--- src/rtl/hdmi_tmds_pkg.sv ---
// Shared TMDS definitions: control tokens, token-to-ctrl mapping and
// the 10b->8b data decode. The transmit-side encoder reuses this package.
package hdmi_tmds_pkg;

    localparam logic [9:0] TOKEN_C00 = 10'b1101010100;
    localparam logic [9:0] TOKEN_C01 = 10'b0010101011;
    localparam logic [9:0] TOKEN_C10 = 10'b0101010100;
    localparam logic [9:0] TOKEN_C11 = 10'b1010101011;

    typedef enum logic {
        SEARCH = 1'b0,
        LOCKED = 1'b1
    } align_state_t;

    function automatic logic is_ctrl_token(input logic [9:0] w);
        return (w == TOKEN_C00) || (w == TOKEN_C01) ||
               (w == TOKEN_C10) || (w == TOKEN_C11);
    endfunction

    // {c1,c0} carried by a control token; 00 for anything else
    function automatic logic [1:0] ctrl_of_token(input logic [9:0] w);
        logic [1:0] c;
        case (w)
            TOKEN_C01: c = 2'b01;
            TOKEN_C10: c = 2'b10;
            TOKEN_C11: c = 2'b11;
            default:   c = 2'b00;
        endcase
        return c;
    endfunction

    // q[9] flags an inverted payload, q[8] selects XOR vs XNOR chaining
    function automatic logic [7:0] tmds_decode8(input logic [9:0] q);
        logic [7:0] d;
        logic [7:0] o;
        d    = q[9] ? ~q[7:0] : q[7:0];
        o[0] = d[0];
        for (int i = 1; i < 8; i++) begin
            o[i] = q[8] ? (d[i] ^ d[i-1]) : ~(d[i] ^ d[i-1]);
        end
        return o;
    endfunction

endpackage

--- src/rtl/tmds_symbol_aligner.sv ---
// Symbol alignment: two-word input pipeline, barrel select over the
// 20-bit history, token detect and the SEARCH/LOCKED alignment FSM.
// Ports: clk, rst, in_bits[9:0] in; word[9:0], is_token, token_ctrl[1:0],
//        aligned, bit_offset[3:0] out.
module tmds_symbol_aligner
    import hdmi_tmds_pkg::*;
#(
    parameter int LOCK_RUN  = 8,
    parameter int SLIP_WAIT = 2048,
    parameter int WATCHDOG  = 4096
) (
    input  logic       clk,
    input  logic       rst,
    input  logic [9:0] in_bits,
    output logic [9:0] word,
    output logic       is_token,
    output logic [1:0] token_ctrl,
    output logic       aligned,
    output logic [3:0] bit_offset
);

    localparam int TMAX = (SLIP_WAIT > WATCHDOG) ? SLIP_WAIT : WATCHDOG;
    localparam int TW   = (TMAX > 1) ? $clog2(TMAX) : 1;
    localparam int RW   = $clog2(LOCK_RUN + 1);

    logic [9:0]    in_q;
    logic [9:0]    in_qq;
    logic [19:0]   hist;
    logic [TW-1:0] timer;
    logic [RW-1:0] run;
    align_state_t  state;
    logic          lock_due;
    logic          slip_due;
    logic          dog_due;

    // in_qq holds the older word, so offset 0 selects in_qq unchanged
    assign hist       = {in_q, in_qq};
    assign word       = 10'(hist >> bit_offset);
    assign is_token   = is_ctrl_token(word);
    assign token_ctrl = ctrl_of_token(word);

    assign lock_due = is_token && (run == RW'(LOCK_RUN - 1));
    assign slip_due = (timer == TW'(SLIP_WAIT - 1));
    assign dog_due  = !is_token && (timer == TW'(WATCHDOG - 1));

    always_ff @(posedge clk or posedge rst) begin
        if (rst) begin
            in_q       <= '0;
            in_qq      <= '0;
            state      <= SEARCH;
            aligned    <= 1'b0;
            bit_offset <= '0;
            run        <= '0;
            timer      <= '0;
        end else begin
            in_q  <= in_bits;
            in_qq <= in_q;
            case (state)
                SEARCH: begin
                    // lock takes priority over a coincident slip
                    if (lock_due) begin
                        state   <= LOCKED;
                        aligned <= 1'b1;
                        run     <= '0;
                        timer   <= '0;
                    end else if (slip_due) begin
                        bit_offset <= (bit_offset == 4'd9) ? 4'd0
                                                           : bit_offset + 4'd1;
                        run        <= '0;
                        timer      <= '0;
                    end else begin
                        run   <= is_token ? run + 1'b1 : '0;
                        timer <= timer + 1'b1;
                    end
                end
                LOCKED: begin
                    if (is_token) begin
                        timer <= '0;
                    end else if (dog_due) begin
                        state   <= SEARCH;
                        aligned <= 1'b0;
                        run     <= '0;
                        timer   <= '0;
                    end else begin
                        timer <= timer + 1'b1;
                    end
                end
                default: begin
                    state   <= SEARCH;
                    aligned <= 1'b0;
                end
            endcase
        end
    end

endmodule

--- src/rtl/hdmi_tmds_decoder.sv ---
// Single-channel TMDS receive decoder: aligner plus registered decode stage.
// Ports: clk, rst, in_bits[9:0] in; data[7:0], ctrl[1:0], de, aligned,
//        bit_offset[3:0] out.
module hdmi_tmds_decoder
    import hdmi_tmds_pkg::*;
#(
    parameter int LOCK_RUN  = 8,
    parameter int SLIP_WAIT = 2048,
    parameter int WATCHDOG  = 4096
) (
    input  logic       clk,
    input  logic       rst,
    input  logic [9:0] in_bits,
    output logic [7:0] data,
    output logic [1:0] ctrl,
    output logic       de,
    output logic       aligned,
    output logic [3:0] bit_offset
);

    logic [9:0] word;
    logic       is_token;
    logic [1:0] token_ctrl;

    tmds_symbol_aligner #(
        .LOCK_RUN  (LOCK_RUN),
        .SLIP_WAIT (SLIP_WAIT),
        .WATCHDOG  (WATCHDOG)
    ) u_align (
        .clk        (clk),
        .rst        (rst),
        .in_bits    (in_bits),
        .word       (word),
        .is_token   (is_token),
        .token_ctrl (token_ctrl),
        .aligned    (aligned),
        .bit_offset (bit_offset)
    );

    // gated on the pre-edge lock state, so the locking edge still emits 0
    always_ff @(posedge clk or posedge rst) begin
        if (rst) begin
            data <= '0;
            ctrl <= '0;
            de   <= 1'b0;
        end else if (!aligned) begin
            data <= '0;
            ctrl <= '0;
            de   <= 1'b0;
        end else if (is_token) begin
            data <= '0;
            ctrl <= token_ctrl;
            de   <= 1'b0;
        end else begin
            data <= tmds_decode8(word);
            de   <= 1'b1;
        end
    end

endmodule

--- config.mk ---
export PLATFORM = ihp-sg13g2
export DESIGN_NAME = hdmi_tmds_decoder
export DESIGN_NICKNAME = d
export VERILOG_FILES = /design/src/rtl/hdmi_tmds_pkg.sv /design/src/rtl/tmds_symbol_aligner.sv /design/src/rtl/hdmi_tmds_decoder.sv
export SDC_FILE = /design/constraint.sdc
export NUM_CORES = 1
export LEC_CHECK = 0
export ABC_AREA = 1
export BUFFER_PORTS_ARGS = -buffer_cell sg13g2_buf_2
export CAP_MARGIN = 20
export CORE_ASPECT_RATIO = 1.4
export CORE_UTILIZATION = 39
export CTS_CLUSTER_SIZE = 6
export DETAILED_ROUTE_END_ITERATION = 8
export RECOVER_POWER = 100
export SYNTH_ARGS = -nofsm -noshare
export SYNTH_HDL_FRONTEND = slang
export SYNTH_SLANG_ARGS = --single-unit
--- constraint.sdc ---
create_clock -name clk -period 2.2 [get_ports clk]
set_input_delay 0.11 -clock clk [delete_from_list [all_inputs] [get_ports clk]]
set_output_delay 0.11 -clock clk [all_outputs]
set_load 0.02 [all_outputs]
# After elaboration in Yosys (flattened, before gate mapping)
# Cells that the tools add are included.
# classes
n_mux,35
add_sub_neg,3
n_eq_ne,12
shifts,1
bitwise,17
n_reduce_logical,9
# ops
operator,count
2-to-1 mux 12 bit,4
2-to-1 mux 4 bit,6
2-to-1 mux 8 bit,3
case mux 12 bit (2 select lines),1
"== test 10 bit, second input constant",2
>> shifter 20 x 4 -> 10 bit,1
2-to-1 mux 1 bit,15
"adder 12 x 1 -> 12 bit, second input constant",1
"== test 12 x 11 -> 1 bit, second input constant",1
"== test 12 bit, second input constant",1
"== test 10 x 8 -> 1 bit, second input constant",1
"== test 10 x 9 -> 1 bit, second input constant",1
inverter 1 bit,9
"adder 4 x 1 -> 4 bit, second input constant",2
inverter 8 bit,1
case mux 4 bit (2 select lines),1
XOR 1 bit,7
case mux 2 bit (3 select lines),1
AND reduction 3 bit,2
"== test 4 x 3 -> 1 bit, second input constant",1
"== test 4 bit, second input constant",1
2-to-1 mux 2 bit,2
"inequality test 2 x 1 -> 1 bit, second input constant",2
"inequality test 2 bit, second input constant",2
other kinds (5),9
# totals
regBits,53
wordCells,87
in_bits,12
out_inout_bits,16

# Logic depth before layout (Yosys ltp)
# Gate-level depths: netlist of run 1.
# logic_depth
depth_word,10
depth_mapped,19
ltp_nobuf,17

# Hierarchy
# Synthesis of run 1 repeated with hierarchy kept, for this count alone.
# unflattened
cells_unflattened,401
hier_area_um2,5606.5
# by_module_without_submodules
module,area_each_um2,instances,seq_area_each_um2,cells_per_inst
tmds_symbol_aligner,4635.8,1,2057.5,339
hdmi_tmds_decoder,970.7,1,538.9,62

# Worst setup path after synthesis of run 1
# No wires, ideal clock.
# synth_path
kind,register -> register
start,register u_align.bit_offset[0]
end,register u_align.timer[9]
period_less_slack_ns,1.667
setup_ns,0.122
path_slack_ns,0.533
arrival_time_ns,1.545
n_path_buf,3
required_time_ns,2.078
stages_incl_launch_ff,18
cell_sequence,dfrbpq_1 -> buf_16 -> inv_8 -> buf_16 -> nand2_1 -> nand3_1 -> nand2_1 -> nand2_1 -> nand3_1 -> nand2_2 -> inv_1 -> nor2b_2 -> nand3_1 -> nand2_2 -> inv_1 -> o21ai_1 -> buf_8 -> nor3_2
# synth_between
elab_chain_cells,10
word_cells_on_any_way,15
cone_classes,eq/ne: 4; shift: 1; mux: 4; reduce/logical: 6
# synth_lines
item,line_no,rtl
from (decl),tmds_symbol_aligner.sv:19,output logic [3:0] bit_offset
from (signal assigned),tmds_symbol_aligner.sv:67,bit_offset <= (bit_offset == 4'd9) ? 4'd0
>> shifter 20 x 4 -> 10 bit (*),tmds_symbol_aligner.sv:38,assign word = 10'(hist >> bit_offset);
== test 10 bit / == test 10 x 8 -> 1 bit (equally long branches),hdmi_tmds_pkg.sv:16,return (w == TOKEN_C00) || (w == TOKEN_C01) ||
logical OR 1 bit (2 in a row),hdmi_tmds_pkg.sv:16,
logical OR 1 bit (*),hdmi_tmds_pkg.sv:17,(w == TOKEN_C10) || (w == TOKEN_C11);
logical NOT 1 bit,tmds_symbol_aligner.sv:44,assign dog_due = !is_token && (timer == TW'(WATCHDOG - 1));
logical AND 1 bit,tmds_symbol_aligner.sv:44,
2-to-1 mux 12 bit,tmds_symbol_aligner.sv:79,end else if (dog_due) begin
2-to-1 mux 12 bit,tmds_symbol_aligner.sv:77,if (is_token) begin
case mux 12 bit (2 select lines) (*),tmds_symbol_aligner.sv:58,case (state)
to (signal assigned),tmds_symbol_aligner.sv:73,timer <= timer + 1'b1;
to (signal assigned),tmds_symbol_aligner.sv:85,timer <= timer + 1'b1;
to (decl),tmds_symbol_aligner.sv:29,logic [TW-1:0] timer;
# Every way passes the cells marked *; elsewhere a longest branch is shown, timed or not.
# A chain may end at the register's enable or synchronous reset.

# Worst setup path after layout of run 1
# layout_path
start,register u_align.bit_offset[0]
end,register u_align.timer[5]
# The elaborated chain is that of the path after synthesis.

==> summary by stage, run 1 <==
Status
The run finished with clean final reports.

Cells and area
The final layout contains 466 nets. Relative to the synthesized area, the layout overhead comes to 6.59%. In the final layout, the multi-input gates occupy 2590 um^2. Cells with a size suffix above 1 make up 16.0% of the layout. The final cell utilization of the core is 43.1%. The filler cells instantiated in the layout total 922. Summing all flip-flop and latch instances after layout gives 2600 um^2. The number of diodes added for antenna fixing is 0.

Pwr
Internal power comes to 0.00165 W. The analysis attributes to net switching a power of 0.000288 W. The net switching fraction of the power is 14.9%. The power share of the sequential group is 67.9%. Summing internal, switching and leakage power gives 0.00194 W. VDD sags by at most 3010 uV.

Dividing total power by cell area gives a power density of 313 nW/um^2. The fraction of power consumed by combinational cells is 4.6%. In this run the static leakage power is 533 nW. In this run, the clock network consumes 27.5% of the power.

Global routing
Global routing finished with a remaining overflow of 0. Global routing used 5.79% of the available tracks across all layers. The maximum number of pins on one net before global-route repair is 9. The via count of the first global-routing pass is 2696. The number of antenna violations at the first check in global routing is 0.

The first-pass GRT wire length is 16300 um.

Drt
The routed wire length per instance is 21.1 um. For this run, design rule violations remaining after detail routing come to 0. The detailed router finished its first iteration with 185 violations.

In this run the remaining antenna-violating nets after routing total 0. The first TritonRoute pass finished after 4 iterations. Wires add up to 9600 um. The routed design uses 502 um of Metal4 wire. Detailed routing inserted a total of 2674 vias. The detailed router put a total of 5190 um of wire on Metal2. The wire length on Metal3 is 3910 um. The vias per cell is 5.88.

Synth
In the post-synthesis netlist, the cell with the most instances is nand2_1. In the synthesized netlist, the number of instances is 392. The number of warning messages in the yosys log is 1.

The dominant register cell in the synthesized netlist is dfrbpq_1. The synthesized design contains 53 register bits. In the post-synthesis netlist, the biggest area contributors are dfrbpq_1, nand2_1, nand3_1, nand2_2, nor2_1. The number of nets handed over by synthesis was 404. After synthesis, the mean cell area works out to 14.8 um^2. The area of the mapped netlist is 5810 um^2.

The commonest cells after synthesis are nand2_1, dfrbpq_1, nand3_1, nor2_1, nand2_2. The area fraction of the dominant cell type after synthesis is 44.7%. The cell type contributing the most total cell area after synthesis is dfrbpq_1. After synthesis, flip-flops and latches occupy 44.7% of the total area. The count of different cell masters after synthesis is 30.

Worst setup path
The critical-path cell with the highest stage delay is dfrbpq_1. The worst register-to-register path has a depth of 15. The beginning of the critical path is u_align.bit_offset[0]$_DFFE_PP0P_. The largest single stage delay on the critical path is 0.26 ns.

Data on the critical path arrives at its endpoint at 1.95 ns. The worst setup path is captured at a flip-flop. At the worst endpoint, the required time is 2.26 ns. In this run the worst path has a maximum fanout of 8. The startpoint identified for the worst register-to-register timing path is u_align.bit_offset[0]$_DFFE_PP0P_. The nature of the critical path startpoint is a flip-flop.

The cell that appears most often on the critical path is nand2_1. The end of the worst register-to-register path is u_align.timer[5]$_DFF_PP0_. The signal on the critical path passes through buf_1, nand2_1, nand3_1, nand2_1, nand2_1, nand3_1, nand2_2, nand2_1, nor2_1, nand3_1, nand2_2, inv_1, o21ai_1, buf_2, nor3_1. The worst setup path is of the reg -> reg kind.

For flop-to-flop paths, the worst setup slack is 0.31 ns.

Clocking
The post-CTS clock slew at the launch and capture registers of the worst setup and hold paths is 0.03 ns. Clock tree synthesis inserted a total of 9 buffers. The clock tree synthesis step divided the H-tree into 3 levels. Clock tree synthesis selected as its root buffer the cell buf_8. The clock tree from TritonCTS is done.

At the later pin of the worst-skew pair, clock insertion delay measures 0.18 ns. The maximum clock insertion buffer count is 2. The clock net sink count is 53.

Min path
The worst min-delay path endpoint is u_align.in_q[4]$_DFF_PP0_. Counting instances, the worst hold path has a depth of 1. The class of the most critical hold timing path is in -> reg.

The startpoint of the lowest-slack hold path is in_bits[4].

Floorplan
The row count is 37. In this run the horizontal extent of the chip is 138 um. 28 I/O pins were placed. Once the floorplan was initialized, standard cells occupied 40.4% of the core. The core region is 14400 um^2.

The well tap count is 0. The die area is 24800 um^2. Measured along the y axis, the die boundary spans 179 um.

Placement
The final HPWL from detailed placement is 7830 um. In this run the tool buffered the top-level ports with 27 buffer cells. The final RePlAce weighted congestion is 0.476.

Timing
The count of pins over their slew limit is 0. Measured against its own limit, the worst slew margin works out to 90.9%. The final critical delay including setup and external delays is 1.89 ns. Setup violations remaining at the end of the flow were counted as 0. The clock tree skew after final layout is 0.00670 ns. Hold is met by 0.0215 ns. In the final timing run, aggregate negative setup slack is 0 ns. The transition time at the pin with the least slew margin is 0.228 ns. The final clock period utilization by the worst path is 85.8%. The number of max-fanout violations in the final report came to 0.

The maximum clock rate is 530 MHz. Setup repair after global routing left no endpoint under its margin. The final count of hold timing violations is 0.

Job
The max-cap check violation count is 0.
per-stage QoR:
step	cell area, um^2	worst slack [ns]	instances
4_1_cts	6250	0.112	451
3_3_place_gp	5970	0.172	436
2_1_floorplan	5810	0.533	392
6_report	6190	0.313	455
3_5_place_dp	5970	0.112	436
5_1_grt	6190	0.0670	455
repair_timing:
item                                    in CTS  in global routing
resized for setup                            0                  0
endpoints found under the setup margin       0                  8
hold buffers                                 3                  2
setup buffers                                0                  2
endpoints found under the hold margin        3                  2
per-layer routing:
metal / track usage (%) / vias up / share of wire (%)
Metal5: 0 / - / 0
Metal2: 15.5 / 1190 / 54
Metal3: 8.32 / 59 / 41
Metal4: 0.407 / 0 / 5.2
Metal1: - / 1425 / -
cells by family (layout without fill, tap and decap cells):
kind of cell / Yosys count / count (layout) / synth area share (%)
buf+inv: 45 / 108 / 9.46
compound gates: 17 / 17 / 2.87
flops: 53 / 53 / 44.7
xor+xnor: 10 / 10 / 2.50
simple gates: 267 / 267 / 40.5
final cells by class:
class / instances / area share (%)
Sequential cell: 53 / 41.9
Multi-Input combinational cell: 294 / 41.9
Timing Repair Buffer: 65 / 9.23
Clock buffer: 9 / 3.43
Inverter: 31 / 3.25
Clock inverter: 3 / 0.264
how the worst max path moves through the flow:
stage	cells after the start	slack, ns	end
after detailed placement	15	0.11	u_align.timer[5]$_DFF_PP0_
after floorplan	17	0.53	u_align.timer[9]$_DFF_PP0_
after CTS	15	0.11	u_align.timer[5]$_DFF_PP0_
final	15	0.31	u_align.timer[5]$_DFF_PP0_
after global placement	15	0.17	u_align.timer[1]$_DFF_PP0_
after global routing	15	0.07	u_align.timer[1]$_DFF_PP0_
placed cells by master (no fill, tap or decap), types with 8 or more instances in the layout:
master	instances
xnor2_1	9
buf_2	12
nand3_1	52
nand2_2	27
nor3_1	17
dfrbpq_1	53
nor2b_1	8
o21ai_1	9
inv_1	28
nor2_1	39
buf_1	46
buf_8	11
nand2_1	99
flip-flops by register name, indices dropped and copies added, names as in the netlist:
register / flops
ctrl: 2
data: 8
de: 1
u_align.aligned: 1
u_align.bit_offset: 4
u_align.in_q: 10
u_align.in_qq: 10
u_align.run: 4
u_align.state: 1
u_align.timer: 12
worst max-delay path: cells and delay by family (launching register included):
family | cells | cell delay (ns)
AO/OA/AOI/OAI | 1 | 0.17
AND/OR/NAND/NOR | 11 | 0.86
buffers and inverters | 3 | 0.47
flip-flops | 1 | 0.26
power groups by stage:
| stage | clock network (W) | logic (W) | registers [W] |
|---|---|---|---|
| 2_1_floorplan | 0 | 0.0000619 | 0.00133 |
| 3_3_place_gp | 0 | 0.0000843 | 0.00133 |
| 3_5_place_dp | 0 | 0.0000854 | 0.00133 |
| 4_1_cts | 0.000554 | 0.0000891 | 0.00132 |
| 5_1_grt | 0.000588 | 0.000102 | 0.00132 |
| 6_report | 0.000532 | 0.0000898 | 0.00132 |
Power figures use the tool's default switching activity.
==> run 2, diff against run 1 <==
--- a/config.mk
+++ b/config.mk
@@ -10,4 +10,4 @@
 export CAP_MARGIN = 20
-export CORE_ASPECT_RATIO = 1.4
 export CORE_UTILIZATION = 39
+export CTS_BUF_LIST = sg13g2_buf_4
 export CTS_CLUSTER_SIZE = 6
--- a/constraint.sdc
+++ b/constraint.sdc
@@ -3,2 +3,2 @@
 set_output_delay 0.11 -clock clk [all_outputs]
-set_load 0.02 [all_outputs]
+set_load 0.05 [all_outputs]
==> summary by stage, run 2 (same netlist as run 1, synthesis figures left out) <==
Drt
The count of antenna-violating nets left after detailed routing came to 0 (unchanged). The routed wire length per instance was 20.5 um (-2.8%). The sum of Metal4 wire segment lengths after detailed routing is 162 um (-68%).

The total via count after detailed routing is 2646 (-1.0%). The routed wire length is 9440 um (-1.7%). The total iterations of the first detailed-routing run came to 4 (unchanged). The iteration-0 DRC count of the detailed router is 176 (-4.9%).

The vias per cell is 5.75 (-2.1%). The number of DRC violations after detailed routing is 0 (unchanged). The wire length on Metal2 was 5060 um (-2.5%). The wire length on Metal3 is 4210 um (+7.8%).

Cells and area
The library cell used most frequently in the layout, excluding fill and tap cells, is nand2_1. The largest registers in the layout are u_align.timer (12), u_align.in_q (10), u_align.in_qq (10). The number of flip-flops under the largest register name is 12 (unchanged).

The area overhead of the layout relative to synthesis is 6.06%. The register with the most flip-flops is u_align.timer. The number of nets in the final layout is 471 (+1.1%). In the layout the commonest cells are nand2_1, nand3_1, dfrbpq_1. The fraction of final layout cells sized beyond drive strength 1 is 15.7% (-0.39 points). The number of diodes added for antenna fixing is 0 (unchanged). The cell area after layout is 6160 um^2 (-0.50%).

Job
The max-cap check violation count was 0 (unchanged).

Pwr
The maximum vdd ir drop is 4150 uV (+38%). The power share of the sequential group is 74.2% (+6.3 points). The part of the power in the clock network is 20.4% (-7.1 points). The total power divided by cell area came to 287 nW/um^2 (-8.4%). The fraction of power consumed by combinational cells is 5.4% (+0.8 points). The design internal power is 0.00150 W (-9.2%). The standby leakage power was 522 nW (-2.0%).

The net switching fraction of the power is 15.2% (+0.29 points). The net switching power is 0.000268 W (-7.0%).

Floorplan
The die extent in y is 157 um (-12%). The effective utilization at floorplan is 40.8% (+0.39 points). The row count came to 31 (-16%).

The die area was 24700 um^2 (-0.49%). The core footprint is 14200 um^2 (-0.95%). The well tap count came to 0 (unchanged). The die extent in x came to 157 um (+14%). The boundary pin count is 28 (unchanged).

Timing
The final count of hold timing violations came to 0 (unchanged). The final clock period utilization by the worst path came to 89.0% (+3.2 points). The count of pins over their slew limit is 0 (unchanged). Setup repair after global routing left no endpoint under its margin.

The number of failing setup endpoints in the final timing report came to 0 (unchanged). The number of max-fanout violations in the final report is 0 (unchanged). The maximum clock rate came to 511 MHz (-3.6%).

The final critical delay including setup and external delays is 1.96 ns (+0.0711 ns). The sum of negative setup slack is 0 ns (unchanged). The transition time at the pin with the least slew margin came to 0.252 ns (+0.0240 ns). The headroom to the max-slew limit was 89.9% (-0.96 points). The clock tree skew after final layout is 0.00832 ns (+0.00162 ns).

Global routing
The via count of the first global-routing pass came to 2719 (+0.85%). The number of antenna violations at the first check in global routing was 0 (unchanged). The global-route usage over all layers is 5.58% (-0.21 points). The maximum number of pins on one net before global-route repair was 9 (unchanged).

The total congestion overflow after global routing is 0 (unchanged). The first-pass GRT wire length was 16000 um (-1.8%).

Placement
The cell area reported after detailed placement came to 5950 um^2 (-0.36%). The final HPWL from detailed placement is 7600 um (-3.0%). The port buffer count is 27 (unchanged). The final RePlAce weighted congestion is 0.468 (-1.8%).

Clocking
The clock net sink count is 53 (unchanged). The CTS buffer count is 9 (unchanged). The post-CTS clock slew at the launch and capture registers of the worst setup and hold paths is 0.05 ns (+0.02 ns). The maximum clock insertion buffer count is 2 (unchanged). The number of H-tree branching levels was 3 (unchanged). Clock tree synthesis selected as its root buffer the cell buf_4. TritonCTS built the clock tree.

The insertion delay to the later sink of the worst-skew pair is 0.24 ns (+0.06 ns).

Worst setup path
The signal on the critical path passes through buf_1, nand3_1, nand2_1, nand2_1, nand3_1, nand2_2, inv_1, nor2b_1, nand3_1, nand2_2, inv_1, o21ai_1, buf_2, nor3_1. The highest fanout seen on the critical path came to 8 (unchanged). The critical path capture point type is a flip-flop. The maximum cell stage delay along the critical path is 0.34 ns (+0.08 ns).

The slack of the worst reg-to-reg path is 0.24 ns (-0.07 ns). The worst setup path is launched from a flip-flop. The number of buffer and inverter stages on the critical path is 4 (+1). The data arrival time of the critical path is 2.08 ns (+0.13 ns).

The slowest stage of the critical path belongs to the cell dfrbpq_1. The setup path with the least slack is of type reg -> reg. The category of cells accounting for the largest share of critical-path delay is simple AND/OR/NAND/NOR gates. The endpoint required time on the critical path is 2.32 ns (+0.06 ns).

The library cell appearing most often on the critical path is nand3_1.

Status
The flow ran to the end, and the final reports show no timing, DRC or antenna violations.

Min path
The class of the most critical hold timing path is in -> async.
## run 2: cell count changes in the layout (fill, tap and decap cells not counted), sizes merged
cell         delta
dlygate4sd3     +5
## run 2: path summary, 6_finish.rpt
check,start,to,depth (start not counted)
max,u_align.bit_offset[1]$_DFFE_PP0P_,u_align.timer[1]$_DFF_PP0_,14
min,rst,u_align.in_q[1]$_DFF_PP0_,2
max reg2reg,u_align.bit_offset[1]$_DFFE_PP0P_,u_align.timer[1]$_DFF_PP0_,14
min reg2reg,u_align.in_q[1]$_DFF_PP0_,u_align.in_qq[1]$_DFF_PP0_,0
max in group asynchronous,rst,data[1]$_DFF_PP0_,5
min in group clk,u_align.in_q[1]$_DFF_PP0_,u_align.in_qq[1]$_DFF_PP0_,0
## run 2: repair_timing
action | 4_1_cts | 5_1_grt
setup buffers | 0 | 2
hold endpoints to repair | 10 | 0
setup endpoints to repair | 0 | 8
hold buffers | 10 | 0
gates resized for setup | 0 | 1
## run 2: final cells by class
class	count	area, um^2
Fill cell	927	8070
Sequential cell	53	2600
Multi-Input combinational cell	294	2590
Timing Repair Buffer	70	624
Inverter	31	201
Clock buffer	9	131
Clock inverter	3	16.3
## run 2: power by group through the flow
stage	combinational (W)	sequential [W]	clock [W]
finish	0.0000949	0.00131	0.000361
detailed placement	0.0000857	0.00133	0
CTS	0.0000968	0.00131	0.000375
global route	0.000107	0.00131	0.000411
global placement	0.0000847	0.00133	0
floorplan	0.0000619	0.00133	0
## run 2: metrics by stage
step	hold WS (ns)	cells	power [W]	setup slack (ns)	utilization (%)
2_1_floorplan	0.142	392	0.00139	0.413	-
3_3_place_gp	0.201	436	0.00141	0.157	41.8
3_5_place_dp	0.201	436	0.00141	0.0588	41.8
4_1_cts	0.132	458	0.00178	0.0258	44.0
5_1_grt	0.118	460	0.00183	0.0395	43.3
6_report	0.140	460	0.00177	0.241	43.3
## run 2: metal layers
layer	track usage [%]	up-vias	share of wire [%]
Metal1	-	1426	-
Metal2	13.9	1166	54
Metal3	8.91	54	45
Metal4	0	0	1.7
Metal5	0	-	0
==> run 3, diff against run 2 <==
Settings changed: CTS_BUF_LIST sg13g2_buf_4 to sg13g2_buf_2 sg13g2_buf_4 sg13g2_buf_8, SKIP_CTS_REPAIR_TIMING set to 1, SLEW_MARGIN set to 10.
==> summary by stage, run 3 (same netlist as run 1, synthesis figures left out) <==
Pwr
The standby leakage power is 522 nW (unchanged). The total power divided by cell area is 286 nW/um^2 (-0.15%). The maximum vdd ir drop is 4140 uV (-0.15%).

The net switching power was 0.000265 W (-1.0%). The power share of the sequential group is 74.3% (about the same). The fraction of power consumed by combinational cells is 5.4% (about the same). The design internal power is 0.00150 W (about the same). The net switching fraction of the power came to 15.0% (-0.13 points).

The sum of internal, switching and leakage power is 0.00176 W (-0.15%). The part of the power in the clock network is 20.3% (about the same).

Timing
The transition time at the pin with the least slew margin came to 0.250 ns (-0.00170 ns). The final count of hold timing violations is 0 (unchanged). The sum of negative setup slack is 0 ns (unchanged). The number of failing setup endpoints in the final timing report was 0 (unchanged). The count of pins over their slew limit is 0 (unchanged). The headroom to the max-slew limit is 90.0% (about the same). The final clock period utilization by the worst path is 89.2% (+0.18 points). The final critical delay including setup and external delays is 1.96 ns (+0.00392 ns). Setup repair after global routing left no endpoint under its margin. The clock tree skew after final layout is 0.00524 ns (-0.00308 ns).

The maximum clock rate came to 510 MHz (-0.20%). The number of max-fanout violations in the final report is 0 (unchanged).

Global routing
The global-route usage over all layers came to 5.58% (unchanged). The total congestion overflow after global routing is 0 (unchanged). The number of antenna violations at the first check in global routing is 0 (unchanged). The first-pass GRT wire length is 15900 um (-0.27%). The via count of the first global-routing pass was 2690 (-1.1%). The maximum number of pins on one net before global-route repair came to 9 (unchanged).

Placement
The port buffer count is 27 (unchanged). The final RePlAce weighted congestion is 0.468 (unchanged). The final HPWL from detailed placement was 7600 um (unchanged).

Cells and area
The top cell types in the final layout, fill and taps aside, are nand2_1, nand3_1, dfrbpq_1. The fraction of final layout cells sized beyond drive strength 1 is 15.7% (unchanged). In the final layout, the registers with the most flip-flops are u_align.timer (12), u_align.in_q (10), u_align.in_qq (10). The number of flip-flops under the largest register name came to 12 (unchanged). The area overhead of the layout relative to synthesis came to 6.06% (unchanged). Counting flops per register, the top entry is u_align.timer. The number of nets in the final layout came to 471 (unchanged). The filler cell count in the final layout is 927 (unchanged). The number of diodes added for antenna fixing is 0 (unchanged). Leaving out fill and tap cells, the most frequent cell in the layout is nand2_1.

Worst setup path
The slack of the worst reg-to-reg path was 0.24 ns (about the same). The end of the worst register-to-register path is u_align.timer[1]$_DFF_PP0_. The critical path capture point type is a flip-flop. The endpoint required time on the critical path was 2.32 ns (about the same). The setup path with the least slack is of type reg -> reg. The end point of the critical path is u_align.timer[1]$_DFF_PP0_.

The nature of the critical path startpoint is a flip-flop. The worst register-to-register path begins at u_align.bit_offset[1]$_DFFE_PP0P_. The data arrival time of the critical path came to 2.08 ns (about the same).

The length in cells of the worst reg-to-reg path was 14 (unchanged). The highest fanout seen on the critical path came to 8 (unchanged). The beginning of the critical path is u_align.bit_offset[1]$_DFFE_PP0P_.

Clocking
The number of H-tree branching levels is 3 (unchanged). The post-CTS clock slew at the launch and capture registers of the worst setup and hold paths is 0.05 ns (about the same). The clock root buffer is buf_4.

The maximum clock insertion buffer count is 2 (unchanged). The clock tree from TritonCTS is done. The CTS buffer count came to 9 (unchanged). The clock net sink count was 53 (unchanged). The insertion delay to the later sink of the worst-skew pair was 0.24 ns (about the same).

Drt
The total via count after detailed routing is 2640 (-0.23%). The count of antenna-violating nets left after detailed routing came to 0 (unchanged). The routed wire length per instance came to 20.5 um (-0.20%). The total iterations of the first detailed-routing run came to 4 (unchanged). The number of DRC violations after detailed routing was 0 (unchanged).

The wire length on Metal2 is 4970 um (-1.8%). The vias per cell is 5.74 (-0.23%). The wire length on Metal3 is 4230 um (+0.38%). The iteration-0 DRC count of the detailed router is 220 (+25%). The routed wire length is 9420 um (-0.20%). The sum of Metal4 wire segment lengths after detailed routing is 217 um (+34%).

Floorplan
The effective utilization at floorplan is 40.8% (unchanged). The die extent in y is 157 um (unchanged). The die area was 24700 um^2 (unchanged). The die extent in x was 157 um (unchanged). The boundary pin count is 28 (unchanged). The core footprint is 14200 um^2 (unchanged). The row count is 31 (unchanged). The well tap count is 0 (unchanged).

Min path
The class of the most critical hold timing path is in -> async.

Status
The flow ran to the end, and the final reports show no timing, DRC or antenna violations.

Job
The max-cap check violation count is 0 (unchanged).
run 3: cell counts in the layout (fill, tap and decap cells not counted):
Identical to the previous run, type by type.
run 3: power by group through the flow:
stage,Combinational [W],Sequential [W],Clock (W)
2_1_floorplan,0.0000619,0.00133,0
6_report,0.0000948,0.00131,0.000358
3_3_place_gp,0.0000847,0.00133,0
5_1_grt,0.000107,0.00131,0.000411
3_5_place_dp,0.0000857,0.00133,0
4_1_cts,0.0000860,0.00131,0.000375
run 3: layer usage:
| layer | global-route usage (%) | part of all wire [%] | vias to the layer above |
|---|---|---|---|
| Metal4 | 0 | 2.3 | 0 |
| Metal1 | - | - | 1425 |
| Metal5 | 0 | 0 | - |
| Metal2 | 13.9 | 53 | 1165 |
| Metal3 | 8.91 | 45 | 50 |
run 3: cell type report:
| class | instances | area (um^2) | area share (%) |
|---|---|---|---|
| multi-input combinational | 294 | 2590 | 42.0 |
| timing repair buffer | 70 | 624 | 10.1 |
| clock inverter | 3 | 16.3 | 0.265 |
| inverter | 31 | 201 | 3.27 |
| clock buffer | 9 | 131 | 2.12 |
| sequential | 53 | 2600 | 42.2 |
run 3: how the worst min path moves through the flow:
stage	end	startpoint
finish	u_align.in_q[1]$_DFF_PP0_	rst
global route	u_align.in_q[1]$_DFF_PP0_	rst
CTS	u_align.in_q[6]$_DFF_PP0_	in_bits[6]
floorplan	u_align.in_q[0]$_DFF_PP0_	in_bits[0]
detailed placement	u_align.in_q[1]$_DFF_PP0_	in_bits[1]
global placement	u_align.in_q[7]$_DFF_PP0_	in_bits[7]
run 3: worst max-delay path: stages (launching register included):
cell	delay, ns
dfrbpq_1	0.34
buf_1	0.22
nand3_1	0.12
nand2_1	0.09
nand2_1	0.06
nand3_1	0.06
nand2_2	0.10
inv_1	0.05
nor2b_1	0.11
nand3_1	0.13
nand2_2	0.08
inv_1	0.09
o21ai_1	0.16
buf_2	0.17
nor3_1	0.06
run 3: per-stage QoR:
step                worst slack, ns  hold WS [ns]  util [%]  cells  instance area [um^2]
floorplan                     0.413         0.142         -    392                  5810
global route                 0.0395         0.118      43.3    460                  6160
detailed placement           0.0588         0.201      41.8    436                  5950
CTS                          0.0258       -0.0617      42.8    448                  6090
finish                        0.237         0.138      43.3    460                  6160
global placement              0.157         0.201      41.8    436                  5950
